### src/rtl/axis_join_pkg.sv
// Shared types for axis_join: FSM states, default widths, skid entry layout.
// No logic of its own; the saturating add is used by the drop counter.
// Widths here describe the default DATA_WIDTH=1 build.
package axis_join_pkg;

  localparam int DATA_WIDTH = 1;
  localparam int IN_W       = DATA_WIDTH * 8;
  localparam int OUT_W      = 2 * IN_W;

  typedef enum logic {JOIN, RESYNC} state_t;

  typedef struct packed {
    logic [OUT_W-1:0] data;
    logic             last;
    logic             user;
  } skid_entry_t;

  function automatic logic [15:0] sat_add16(input logic [15:0] a, input logic [1:0] b);
    logic [16:0] s;
    s = {1'b0, a} + {15'd0, b};
    return s[16] ? 16'hFFFF : s[15:0];
  endfunction

endpackage

### src/rtl/axis_skid_buf.sv
// 2-entry register slice; head entry drives the output directly.
// Latency: push visible on out_vld the next cycle.
// Backpressure: registered 'space' drops when both entries are occupied.
module axis_skid_buf #(
  parameter int WIDTH = 8
) (
  input  logic             core_clk,
  input  logic             arst_n,
  input  logic             in_vld,
  input  logic [WIDTH-1:0] in_dat,
  output logic             space,
  output logic             out_vld,
  input  logic             out_rdy,
  output logic [WIDTH-1:0] out_dat
);

  logic [WIDTH-1:0] ent0;
  logic [WIDTH-1:0] ent1;
  logic [1:0]       cnt;
  logic [1:0]       cnt_nxt;
  logic             push;
  logic             pop;

  assign push    = in_vld & space;
  assign pop     = (cnt != 2'd0) & out_rdy;
  assign out_vld = (cnt != 2'd0);
  assign out_dat = ent0;

  always_comb begin
    cnt_nxt = cnt;
    case ({push, pop})
      2'b10:   cnt_nxt = cnt + 2'd1;
      2'b01:   cnt_nxt = cnt - 2'd1;
      default: cnt_nxt = cnt;
    endcase
  end

  // space resets low so nothing is accepted until the first clock after release
  always_ff @(posedge core_clk or negedge arst_n) begin
    if (!arst_n) begin
      cnt   <= 2'd0;
      space <= 1'b0;
      ent0  <= '0;
      ent1  <= '0;
    end else begin
      cnt   <= cnt_nxt;
      space <= (cnt_nxt != 2'd2);
      if (pop) begin
        if (cnt == 2'd2) begin
          ent0 <= ent1;
        end else if (push) begin
          ent0 <= in_dat;
        end
      end else if (push) begin
        if (cnt == 2'd0) begin
          ent0 <= in_dat;
        end else begin
          ent1 <= in_dat;
        end
      end
    end
  end

endmodule

### src/rtl/axis_join.sv
// Joins one beat from each branch into {b1,b0}; 1-cycle latency via 2-entry skid buffer.
// Backpressure: input treadys see only tvalid/tuser/tlast and registered skid space, never m tready.
// AXIS_JOIN_RESYNC_EN adds a RESYNC state (drop until both branches start a frame) and drop_cnt.
module axis_join
  import axis_join_pkg::*;
#(
  parameter int DATA_WIDTH = 1
) (
  input  logic                      aclk,
  input  logic                      aresetn,
  input  logic [DATA_WIDTH*8-1:0]   s_axis_video_0_tdata,
  input  logic                      s_axis_video_0_tlast,
  input  logic                      s_axis_video_0_tuser,
  input  logic                      s_axis_video_0_tvalid,
  output logic                      s_axis_video_0_tready,
  input  logic [DATA_WIDTH*8-1:0]   s_axis_video_1_tdata,
  input  logic                      s_axis_video_1_tlast,
  input  logic                      s_axis_video_1_tuser,
  input  logic                      s_axis_video_1_tvalid,
  output logic                      s_axis_video_1_tready,
  output logic [2*DATA_WIDTH*8-1:0] m_axis_video_tdata,
  output logic                      m_axis_video_tlast,
  output logic                      m_axis_video_tuser,
  output logic                      m_axis_video_tvalid,
  input  logic                      m_axis_video_tready,
`ifdef AXIS_JOIN_RESYNC_EN
  output logic                      sync_err,
  output logic [15:0]               drop_cnt
`else
  output logic                      sync_err
`endif
);

  localparam int IW = DATA_WIDTH * 8;

  typedef struct packed {
    logic [2*IW-1:0] data;
    logic            last;
    logic            user;
  } entry_t;

  entry_t push_ent;
  entry_t head;
  logic   space;
  logic   push;
  logic   both_vld;
  logic   heads_match;

  assign both_vld    = s_axis_video_0_tvalid & s_axis_video_1_tvalid;
  assign heads_match = (s_axis_video_0_tuser == s_axis_video_1_tuser) &
                       (s_axis_video_0_tlast == s_axis_video_1_tlast);
  assign push_ent    = '{data: {s_axis_video_1_tdata, s_axis_video_0_tdata},
                         last: s_axis_video_0_tlast,
                         user: s_axis_video_0_tuser};

`ifdef AXIS_JOIN_RESYNC_EN
  state_t     state;
  logic       run_q;
  logic       mismatch;
  logic       drop0;
  logic       drop1;
  logic       resync_done;
  logic [1:0] n_drop;

  // run_q keeps RESYNC drops off while reset is asserted and for the release cycle
  assign push        = (state == JOIN) & both_vld & heads_match & space;
  assign mismatch    = run_q & (state == JOIN) & both_vld & ~heads_match;
  assign drop0       = run_q & (state == RESYNC) & s_axis_video_0_tvalid & ~s_axis_video_0_tuser;
  assign drop1       = run_q & (state == RESYNC) & s_axis_video_1_tvalid & ~s_axis_video_1_tuser;
  assign resync_done = run_q & (state == RESYNC) & both_vld &
                       s_axis_video_0_tuser & s_axis_video_1_tuser;
  assign n_drop      = {1'b0, drop0} + {1'b0, drop1};

  assign s_axis_video_0_tready = push | drop0;
  assign s_axis_video_1_tready = push | drop1;

  always_ff @(posedge aclk or negedge aresetn) begin
    if (!aresetn) begin
      state    <= RESYNC;
      run_q    <= 1'b0;
      sync_err <= 1'b0;
      drop_cnt <= '0;
    end else begin
      run_q    <= 1'b1;
      sync_err <= mismatch;
      drop_cnt <= sat_add16(drop_cnt, n_drop);
      if (state == JOIN) begin
        if (mismatch) state <= RESYNC;
      end else if (resync_done) begin
        state <= JOIN;
      end
    end
  end
`else
  // Mismatched pairs still join; branch 0 sideband wins and the error is flagged.
  assign push                  = both_vld & space;
  assign s_axis_video_0_tready = push;
  assign s_axis_video_1_tready = push;

  always_ff @(posedge aclk or negedge aresetn) begin
    if (!aresetn) begin
      sync_err <= 1'b0;
    end else begin
      sync_err <= push & ~heads_match;
    end
  end
`endif

  axis_skid_buf #(
    .WIDTH($bits(entry_t))
  ) u_skid (
    .core_clk (aclk),
    .arst_n   (aresetn),
    .in_vld   (push),
    .in_dat   (push_ent),
    .space    (space),
    .out_vld  (m_axis_video_tvalid),
    .out_rdy  (m_axis_video_tready),
    .out_dat  (head)
  );

  assign m_axis_video_tdata = head.data;
  assign m_axis_video_tlast = head.last;
  assign m_axis_video_tuser = head.user;

endmodule

### config.mk
export PLATFORM = ihp-sg13g2
export DESIGN_NAME = axis_join
export DESIGN_NICKNAME = d
export VERILOG_FILES = /design/src/rtl/axis_join_pkg.sv /design/src/rtl/axis_skid_buf.sv /design/src/rtl/axis_join.sv
export SDC_FILE = /design/constraint.sdc
export NUM_CORES = 1
export LEC_CHECK = 0
export CAP_MARGIN = 20
export CORE_ASPECT_RATIO = 1.5
export CORE_MARGIN = 24
export CORE_UTILIZATION = 55
export DETAILED_ROUTE_END_ITERATION = 8
export DONT_BUFFER_PORTS = 1
export GPL_TIMING_DRIVEN = 0
export PLACE_DENSITY = 0.86
export SETUP_SLACK_MARGIN = 0.05
export SYNTH_ARGS = -nofsm -noshare
export SYNTH_HDL_FRONTEND = slang
export SYNTH_SLANG_ARGS = --single-unit
### constraint.sdc
create_clock -name aclk -period 0.92 [get_ports aclk]
set_input_delay 0.138 -clock aclk [delete_from_list [all_inputs] [get_ports aclk]]
set_output_delay 0.138 -clock aclk [all_outputs]
set_load 0.005 [all_outputs]
==> run metrics, run 1 <==
status finished, violations left; failing checks fanout limit, setup timing; Worst setup EP type flop; Tap Cells 0; Crit. Startpoint u_skid.cnt[0]; vias in the first global route about 1200; CTS sink count 40; overall routing resource usage under 10%; CTS buffer count 9; max cap viols 0; critical path type flop to flop; remaining antenna violation count 0; Post-Syn Area between 0.003 and 0.004 sq mm; Critical R2R Launch u_skid.cnt[0]; Worst Max-Slew Pin Slew 0.3035 ns; R2R Path End u_skid.out_dat[17]; layout cell share with drive strength beyond 1 32.95%; worst path arrival time approximately 1.2 ns; Max FO, Critical Path 8; Final Worst Setup Slack -0.2084 ns; worst path required time between 1 and 1.5 ns; WL Metal2 around 4300 um; TritonRoute pass-1 iters 3; Diodes inserted 0; dpl cells 135; Fill cells 183; global-route wire length before repair 9828 um; dpl cell area 0.003491 sq mm; vias post-DR 1119; gr ovfl total 0; Routed Metal3 length roughly 2600 um; setup repair after global routing missed its margin yes; setup TNS -6.238 ns; DRT iter0 DRCs 83; die width 112.3 um; Syn. warnings 1; synthesis-stage register bit count 40; Initial Utilization 58.90%; Worst R2R Path Depth 8; Die Ht 144.5 um; drt wl/cell 40.97 um; Die ar. 0.01622 sq mm; register-to-register setup slack -0.21 ns; io pins 47; Port Buf Inserts 0; Setup-failing EPs final 41; CTS tree built; syn_nets approximately 150; Place WS -0.7383 ns; Layout Utilization 77.32%; Final GP Congestion 0.5324; Post-DP HPWL 4462 um; hold slack 0.01754 ns; VDD IR max approximately 10000 uV; Area Overhead vs Synth 31.28%; power per cell area ~1200 mW/mm^2; max-fanout violation count 1; Core Box Area around 0.0058 sq mm; Overall Power 5.320 mW; Bufs on Longest Clock Path 2; Netlist cell types 22; Final Critical Period roughly 1.1 ns; Via density 6.468; max_slew headroom 87.90%; syn avg cell area 26.65 sq um; final WL 7088 um; Remaining DRCs 0; Post-Layout Cell Count 173; Seq/Total Area, Yosys between 50% and 60%; row cnt 24; Tcrit/Tclk final 122.7%; Leakage 139.0 nW; Max H-tree Level 3; nets 193; f_max 886.2 MHz; final instance area about 0.0045 sq mm; Min-Delay Path Class input port to async pin; clk root buf buf_4; worst skew pair latency ~0.22 ns; cells after synthesis 128; largest net degree at the start of global routing 41; initial antenna violation count 0; final hold violation count 0; Clock Skew approximately 0.0043 ns; Worst-path clk slew 0.05 ns; Pins Over Slew Limit 0; Metal4 WL 212 um; CP Launch Type flop
[worst max-delay path by stage]
| stage | to | slack [ns] | cells past startpoint |
|---|---|---|---|
| after floorplan | u_skid.out_dat[10] | 0.004 | 6 |
| after global placement | u_skid.out_dat[9] | -0.04 | 6 |
| final | u_skid.out_dat[17] | -0.21 | 8 |
| after CTS | u_skid.ent1[16] | -0.19 | 9 |
| after global routing | u_skid.out_dat[15] | -0.28 | 8 |
| after detailed placement | u_skid.ent1[16] | -0.74 | 9 |
[layout by cell type, fill, tap and decap left out, drive strengths merged]
| master | n |
|---|---|
| a21oi | 2 |
| a22oi | 1 |
| and2 | 1 |
| and3 | 1 |
| buf | 52 |
| dfrbpq | 40 |
| dlygate4sd3 | 1 |
| inv | 3 |
| mux2 | 54 |
| nand2 | 2 |
| nand3 | 2 |
| nor2 | 4 |
| nor2b | 1 |
| nor3 | 2 |
| o21ai | 3 |
| or2 | 1 |
| xnor2 | 3 |
[synth_stat cells]
library cell  count  area share [%]
a21oi_1           2            0.53
a22oi_1           1            0.32
and2_1            1            0.27
and3_1            1            0.37
buf_1             1            0.21
buf_16            2             2.7
buf_4             1            0.43
buf_8             4             2.8
dfrbpq_1         40              57
inv_1             3            0.48
mux2_1           46              24
mux2_2            8             4.7
nand2_1           1            0.21
nand2_2           1            0.32
nand3_1           2            0.53
nor2_1            4            0.85
nor2b_2           1            0.37
nor3_1            1            0.27
nor3_2            1            0.48
o21ai_1           3            0.80
or2_1             1            0.27
xnor2_1           3             1.3
[registers in the layout, indices dropped and copies added, names as in the netlist]
register and count:
u_skid.out_dat 18, u_skid.cnt 2, u_skid.space 1, sync_err 1, u_skid.ent1 18
[critical path: stages, from the launching register on]
cell and delay, ns:
dfrbpq_2 0.22, nor2_2 0.10, nor2_1 0.06, o21ai_1 0.14, buf_8 0.12, buf_16 0.07
buf_16 0.07, buf_16 0.07, mux2_1 0.15
[per-layer routing]
layer	track usage (%)	part of all wire [%]	vias up
Metal5	0	0	-
Metal2	16.38	61	526
Metal4	0.2564	3.0	0
Metal3	7.915	36	19
Metal1	-	-	574
[kinds of logic after synthesis]
group / Yosys count / synth area share, %
flip-flops: 40 / 57.45
AND/OR/NAND/NOR: 14 / 3.936
multiplexers: 54 / 29.15
AO/OA/AOI/OAI: 6 / 1.648
XOR/XNOR: 3 / 1.277
buffers and inverters: 11 / 6.543
[report_power, final]
part           total (mW)  switching, mW  internal (mW)
logic               0.924          0.262          0.662
clock network       0.846          0.401          0.444
registers            3.55          0.297           3.25
total                5.32          0.961           4.36
[repair_timing]
item | in CTS | in global routing
hold buffers | 0 | 1
endpoints found under the setup margin | 41 | 41
gates resized for setup | 50 | 24
hold endpoints to repair | 0 | 10
pin swaps | 4 | 11
setup buffers | 13 | 11
[area by class of cell]
| class | instances | area (sq um) | area share [%] |
|---|---|---|---|
| inverters | 3 | 29.03 | 0.6483 |
| flip-flops and latches | 40 | 1963 | 43.84 |
| clock buffers | 16 | 181.4 | 4.052 |
| repair buffers | 29 | 811.0 | 18.11 |
| plain buffers | 8 | 244.9 | 5.470 |
| multi-input cells | 77 | 1248 | 27.88 |
Note: power is estimated with default switching activity, not from simulation.
==> run 2, diff against run 1 <==
--- a/config.mk
+++ b/config.mk
@@ -5,6 +5,7 @@
 export SDC_FILE = /design/constraint.sdc
 export NUM_CORES = 1
 export LEC_CHECK = 0
+export ABC_AREA = 1
 export CAP_MARGIN = 20
 export CORE_ASPECT_RATIO = 1.5
 export CORE_MARGIN = 24
==> run 2 against run 1 <==
  * The flow finishes with violations (setup timing)
  * Count of clock-buffer cells in the layout fell by 7
  * Global-route usage rose by 1.2 points
  * Combinational power rose by 120%
  * Highest routed layer unchanged
  * Register-to-register slack improved by 0.14 ns
  * Routed wire length rose by 17%
  * Total power rose by 22%
  * Cell area rose by 5.8%
  * Non-clock buffer count rose by 10
  * Sequential share of layout area fell by 2.4 points
  * Clock skew fell by 0.0023 ns
==> run metrics, run 2 <==
most frequent cells in the layout a21oi_2, dfrbpq_1, nor2_2; Post-DP HPWL 5013 um (+12%); Clock Skew 0.002051 ns (-0.002269 ns); failing checks setup timing; CTS tree built; Bufs on Longest Clock Path 2 (unchanged); Clk pwr share 11.5% (-4.4 points); syn_nets 232 (+52%); max_slew headroom 92.65% (+4.8 points); worst skew pair latency 0.22 ns (about the same); die width 112.7 um (+0.35%); TritonRoute pass-1 iters 4 (+1); overall routing resource usage 7.144% (+1.2 points); vias in the first global route 1596 (+30%); critical path type flop to flop; syn avg cell area 16.68 sq um (-37%); CTS sink count 40 (unchanged); Yosys top cell area share 56.75% (-0.69 points); WL Metal2 4790 um (+11%); layout cell share with drive strength beyond 1 53.39% (+20 points); XOR/XNOR share of the synthesized area 1.261% (-0.015 points); VDD IR max 8972 uV (-14%); row cnt 25 (+4.2%); Remaining DRCs 0 (unchanged); largest net degree at the start of global routing 41 (unchanged); Syn. warnings 1 (unchanged); Die Ht 145.0 um (+0.41%); slowest CP cell dfrbpq_2; hold slack 0.01246 ns (-0.005085 ns); setup repair after global routing missed its margin yes; Area Overhead vs Synth 37.20%; cells after synthesis 207 (+62%); final WL 8282 um (+17%); clk root buf buf_4; Max FO, Critical Path 6 (-2); Die ar. 0.01635 sq mm (+0.76%); max-fanout violation count 0 (-1); remaining antenna violation count 0 (unchanged); Setup-failing EPs final 36 (-12%); nets 278 (+44%); Initial Utilization 56.81% (-2.1 points); Critical Path, Cell by Cell nand2_2 -> nor2b_2 -> nand2_2 -> buf_8 -> buf_16 -> buf_16 -> buf_1 -> nor2_2 -> a21oi_2; P_int 4.798 mW (+10%); largest family of logic cells by synthesized area compound AO/OA/AOI/OAI gates; Max H-tree Level 3 (unchanged); Diodes inserted 0 (unchanged); max cap viols 0 (unchanged); vias post-DR 1560 (+39%); sw frac 26.31% (+8.2 points); CTS buffer count 9 (unchanged); worst path arrival time 1.10 ns (-0.13 ns); CP max stage delay 0.19 ns (-0.03 ns); Netlist cell types 16 (-27%); Core Box Area 0.006078 sq mm (+4.9%); Net Sw Power 1.713 mW (+78%); post-synth top area cell dfrbpq_1; gr ovfl total 0 (unchanged); synth cell count leaders nor2_1, a21oi_1, dfrbpq_1; final hold violation count 0 (unchanged); Final Worst Setup Slack -0.07069 ns (+0.1377 ns); initial antenna violation count 0 (unchanged); commonest non-fill, non-tap cell in the layout a21oi_2; Simple-Gate Fraction of Synth Area 15.61% (+12 points); Final Critical Period 0.9907 ns (-0.1377 ns); io pins 47 (unchanged); CP Launch Type flop; Final GP Congestion 0.5289 (-0.66%); Seq/Total Area, Yosys 56.75% (-0.69 points); synthesis-stage register bit count 40 (unchanged); combinational share of power 31.2% (+14 points); mux contribution to synthesized area 0% (-29 points); DRT iter0 DRCs 88 (+6.0%); Compound-Gate Fraction of Synth Area 17.29% (+16 points); Worst Max-Slew Pin Slew 0.1842 ns (-0.1193 ns); drt wl/cell 33.00 um (-19%); global-route wire length before repair 12370 um (+26%); Routed Metal3 length 3311 um (+28%); Worst-path clk slew 0.04 ns (about the same); worst path required time 1.03 ns (about the same); Leakage 135.1 nW (-2.8%); count leader, synth nor2_1; dpl cells 219 (+62%); status finished, violations left; Via density 6.215 (-3.9%); Port Buf Inserts 0 (unchanged); Pins Over Slew Limit 0 (unchanged); Tap Cells 0 (unchanged); f_max 1009 MHz (+14%); Overall Power 6.511 mW (+22%); Min-Delay Path Class input port to async pin; ranking of synthesized cells by area dfrbpq_1, a21oi_1, nor2_1; Post-Layout Cell Count 251 (+45%); Flop pwr share 57.3% (-9.4 points); power per cell area 1374 mW/mm^2 (+16%); commonest register cell after synthesis dfrbpq_1; Post-Syn Area 0.003453 sq mm (+1.2%); Tcrit/Tclk final 107.7% (-15 points); Metal4 WL 181 um (-15%); Worst setup EP type flop
[run 2: cell count changes in the layout (fill, tap and decap cells not counted), sizes merged, moves of 2 or more]
cell and delta:
o21ai -3, nand2 +8, a21oi +56, dlygate4sd3 +4
mux2 -54, nor3 -2, nor2 +51, nand3 +2
inv +20
[run 2: path summary, 6_finish.rpt]
path	to	startpoint	depth (start not counted)	slack, ns
min in group aclk	u_skid.ent1[8]	s_axis_video_0_tdata[6]	2	0.01
hold / removal	u_skid.ent1[8]	aresetn	0	0.01
hold reg to reg	u_skid.ent1[1]	u_skid.ent1[1]	2	0.31
setup reg to reg	u_skid.ent1[7]	u_skid.space	9	-0.07
setup / recovery	u_skid.ent1[7]	u_skid.space	9	-0.07
max in group asynchronous	u_skid.out_dat[10]	aresetn	1	0.36
[run 2: cells by family after synthesis]
logic type,Yosys count
AO/OA/AOI/OAI,58
XOR/XNOR,3
buffers and inverters,35
flip-flops,40
AND/OR/NAND/NOR,71
[run 2: power groups by stage]
stage / Combinational [mW] / Clock (mW) / Sequential (mW)
4_1_cts: 1.84 / 0.743 / 3.74
3_5_place_dp: 1.19 / 0 / 3.75
3_3_place_gp: 1.08 / 0 / 3.74
2_1_floorplan: 0.926 / 0 / 3.63
5_1_grt: 2.19 / 0.827 / 3.81
6_report: 2.03 / 0.750 / 3.73
[run 2: per-layer routing]
| layer | track usage, % | vias to the layer above | share of wire, % |
|---|---|---|---|
| Metal1 | - | 788 | - |
| Metal2 | 19.46 | 733 | 58 |
| Metal3 | 10.11 | 39 | 40 |
| Metal4 | 0 | 0 | 2.2 |
| Metal5 | 0 | - | 0 |
[run 2: critical path, delay by kind of cell, from the launching register on]
| kind | cells | cell delay, ns |
|---|---|---|
| compound gates | 1 | 0.03 |
| flops | 1 | 0.19 |
| simple gates | 4 | 0.34 |
| buf+inv | 4 | 0.30 |
[run 2: layout make-up]
type	instances	area, sq um
Sequential cell	40	1965
Inverter	23	134.3
Buffer	12	317.5
Multi-Input combinational cell	132	1510
Clock buffer	9	130.6
Fill cell	220	1341
Timing Repair Buffer	35	680.4
[run 2: through the flow]
step           worst slack, ns  instance area, sq um  TNS [ns]  utilization [%]
5_1_grt                -0.1257                  4737    -3.424            77.94
3_5_place_dp           -0.4604                  3549    -13.01            58.39
6_report              -0.07069                  4737    -1.479            77.94
3_3_place_gp          -0.09519                  3462    -2.329            56.96
4_1_cts               -0.05609                  4556    -1.176            74.96
2_1_floorplan          0.05380                  3462         0                -
[run 2: timing repair]
action                                  4_1_cts  5_1_grt
endpoints found under the setup margin       39       40
setup buffers                                19        6
resized for setup                           117       20
pin swaps                                    24       21
hold endpoints to repair                      0        7
hold buffers                                  0        5
==> run 3, diff against run 2 <==
--- a/config.mk
+++ b/config.mk
@@ -7,7 +7,6 @@
 export LEC_CHECK = 0
 export ABC_AREA = 1
 export CAP_MARGIN = 20
-export CORE_ASPECT_RATIO = 1.5
 export CORE_MARGIN = 24
 export CORE_UTILIZATION = 55
 export DETAILED_ROUTE_END_ITERATION = 8
==> run 3 against run 2 <==
  * The flow still finishes with violations (setup timing)
  * Sequential power grew 1%
  * First-iteration DRC count grew 86%
  * Core utilization grew 3.8 points
  * Via count grew 10%
  * Critical path type unchanged
  * Largest cell class unchanged
  * Largest power group unchanged
  * Count of clock-buffer cells in the layout is the same
  * Cell count shrank 0.40%
  * Combinational power grew 15%
  * Clock power is essentially flat
  * Cell area grew 3.3%
==> run metrics, run 3 (synthesis results as in run 2) <==
global-route wire length before repair 13080 um (+5.7%); gr ovfl total 0 (unchanged); row cnt 20 (-20%); Diodes inserted 0 (unchanged); nets 277 (-0.36%); overall routing resource usage 7.593% (+0.45 points); CP Launch Type flop; Leakage 132.5 nW (-1.9%); Final GP Congestion 0.5188 (-1.9%); Tap Cells 0 (unchanged); Die ar. 0.01619 sq mm (-0.97%); dpl cells 219 (unchanged); largest net degree at the start of global routing 41 (unchanged); vias in the first global route 1733 (+8.6%); Final Critical Period 1.038 ns (+0.04773 ns); Seq. cell area 0.001965 sq mm (unchanged); Worst-path clk slew 0.05 ns (about the same); Initial Utilization 57.67% (+0.86 points); drt wl/cell 37.97 um (+15%); critical path type flop to flop; final WL 9492 um (+15%); max_slew headroom 91.47% (-1.2 points); remaining antenna violation count 0 (unchanged); f_max 963.0 MHz (-4.6%); Post-DP HPWL 5000 um (-0.25%); Clock Skew 0.007161 ns (+0.005111 ns); Worst Max-Slew Pin Slew 0.2138 ns (+0.02966 ns); layout cell share with drive strength beyond 1 57.20% (+3.8 points); io pins 47 (unchanged); vias post-DR 1719 (+10%); Max H-tree Level 3 (unchanged); Tcrit/Tclk final 112.9% (+5.2 points); final hold violation count 0 (unchanged); Min-Delay Path Class input port to async pin; Remaining DRCs 0 (unchanged); Setup-failing EPs final 36 (unchanged); Max FO, Critical Path 8 (+2); status finished, violations left; setup repair after global routing missed its margin yes; Final Worst Setup Slack -0.1184 ns (-0.04773 ns); worst path required time 1.02 ns (about the same); Post-Layout Cell Count 250 (-0.40%); Fill cells 160 (-27%); Via density 6.876 (+11%); worst path arrival time 1.14 ns (+0.04 ns); TritonRoute pass-1 iters 5 (+1); commonest non-fill, non-tap cell in the layout a21oi_2; failing checks setup timing; Die Ht 127.2 um (-12%); Pins Over Slew Limit 0 (unchanged); CTS tree built; power per cell area 1400 mW/mm^2 (+1.8%); CTS sink count 40 (unchanged); Port Buf Inserts 0 (unchanged); Bufs on Longest Clock Path 2 (unchanged); VDD IR max 7840 uV (-13%); die width 127.2 um (+13%); Overall Power 6.848 mW (+5.2%); most frequent cells in the layout a21oi_2, dfrbpq_1, nor2_2; Worst setup EP type flop; CTS buffer count 9 (unchanged); max-fanout violation count 0 (unchanged); worst skew pair latency 0.23 ns (about the same); clk root buf buf_4; max cap viols 0 (unchanged); area of the multi-input gates 0.001548 sq mm (+2.5%); Area Overhead vs Synth 41.72%; initial antenna violation count 0 (unchanged); Core Box Area 0.005988 sq mm (-1.5%); DRT iter0 DRCs 164 (+86%)
[run 3: cell types whose count changed in the layout (fill, tap and decap cells not counted), sizes merged]
cell	before	now
dlygate4sd3	5	1
buf	51	54
[run 3: path summary, 6_finish.rpt]
path,startpoint,cells after the start,to,slack [ns]
max reg2reg,u_skid.cnt[0],9,u_skid.out_dat[10],-0.12
max in group asynchronous,aresetn,1,u_skid.ent1[8],0.33
min reg2reg,u_skid.ent1[15],2,u_skid.ent1[15],0.33
min,aresetn,0,u_skid.ent1[16],0.01
max,u_skid.cnt[0],9,u_skid.out_dat[10],-0.12
min in group aclk,s_axis_video_0_tdata[4],2,u_skid.ent1[6],0.02
[run 3: metrics by stage]
| stage | setup TNS, ns | worst slack [ns] | hold slack, ns | area (sq um) | util, % |
|---|---|---|---|---|---|
| after floorplan | 0 | 0.05380 | 0.2350 | 3462 | - |
| after global placement | -3.441 | -0.1338 | 0.2539 | 3462 | 57.82 |
| after detailed placement | -14.22 | -0.4618 | 0.2539 | 3549 | 59.27 |
| after CTS | -1.942 | -0.08329 | 0.01613 | 4509 | 75.30 |
| after global routing | -5.028 | -0.1643 | -0.008361 | 4893 | 81.73 |
| final | -3.229 | -0.1184 | 0.01359 | 4893 | 81.73 |
[run 3: final cells by class]
type	count	share of cell area, %
clock buffer	9	2.670
sequential	40	40.16
timing repair buffer	34	14.68
inverter	23	2.744
multi-input combinational	132	31.63
buffer	12	8.120
[run 3: per-layer routing]
layer	up-vias	routed length, um	global-route usage [%]
Metal1	791	-	-
Metal2	839	4953	20.75
Metal3	87	3941	10.67
Metal4	2	560	0.1754
Metal5	-	36	0
[run 3: worst max-delay path, cell delays in order (launching register included)]
cell and delay, ns:
dfrbpq_2 0.22, nor2_2 0.11, nand2_2 0.09, buf_8 0.10
buf_16 0.08, buf_16 0.07, buf_16 0.08, nor2_2 0.06
a21oi_2 0.04, a21oi_2 0.07
[run 3: timing repair]
action                     in CTS  in global routing
pin swaps                      23                 21
hold buffers                    0                  1
resized for setup             106                 49
hold endpoints to repair        0                  8
setup buffers                  23                  8
setup endpoints to repair      39                 41
[run 3: power breakdown]
group	internal, mW	switching, mW
Sequential	3.43	0.341
Combinational	1.14	1.19
Clock	0.359	0.394
Total	4.93	1.92
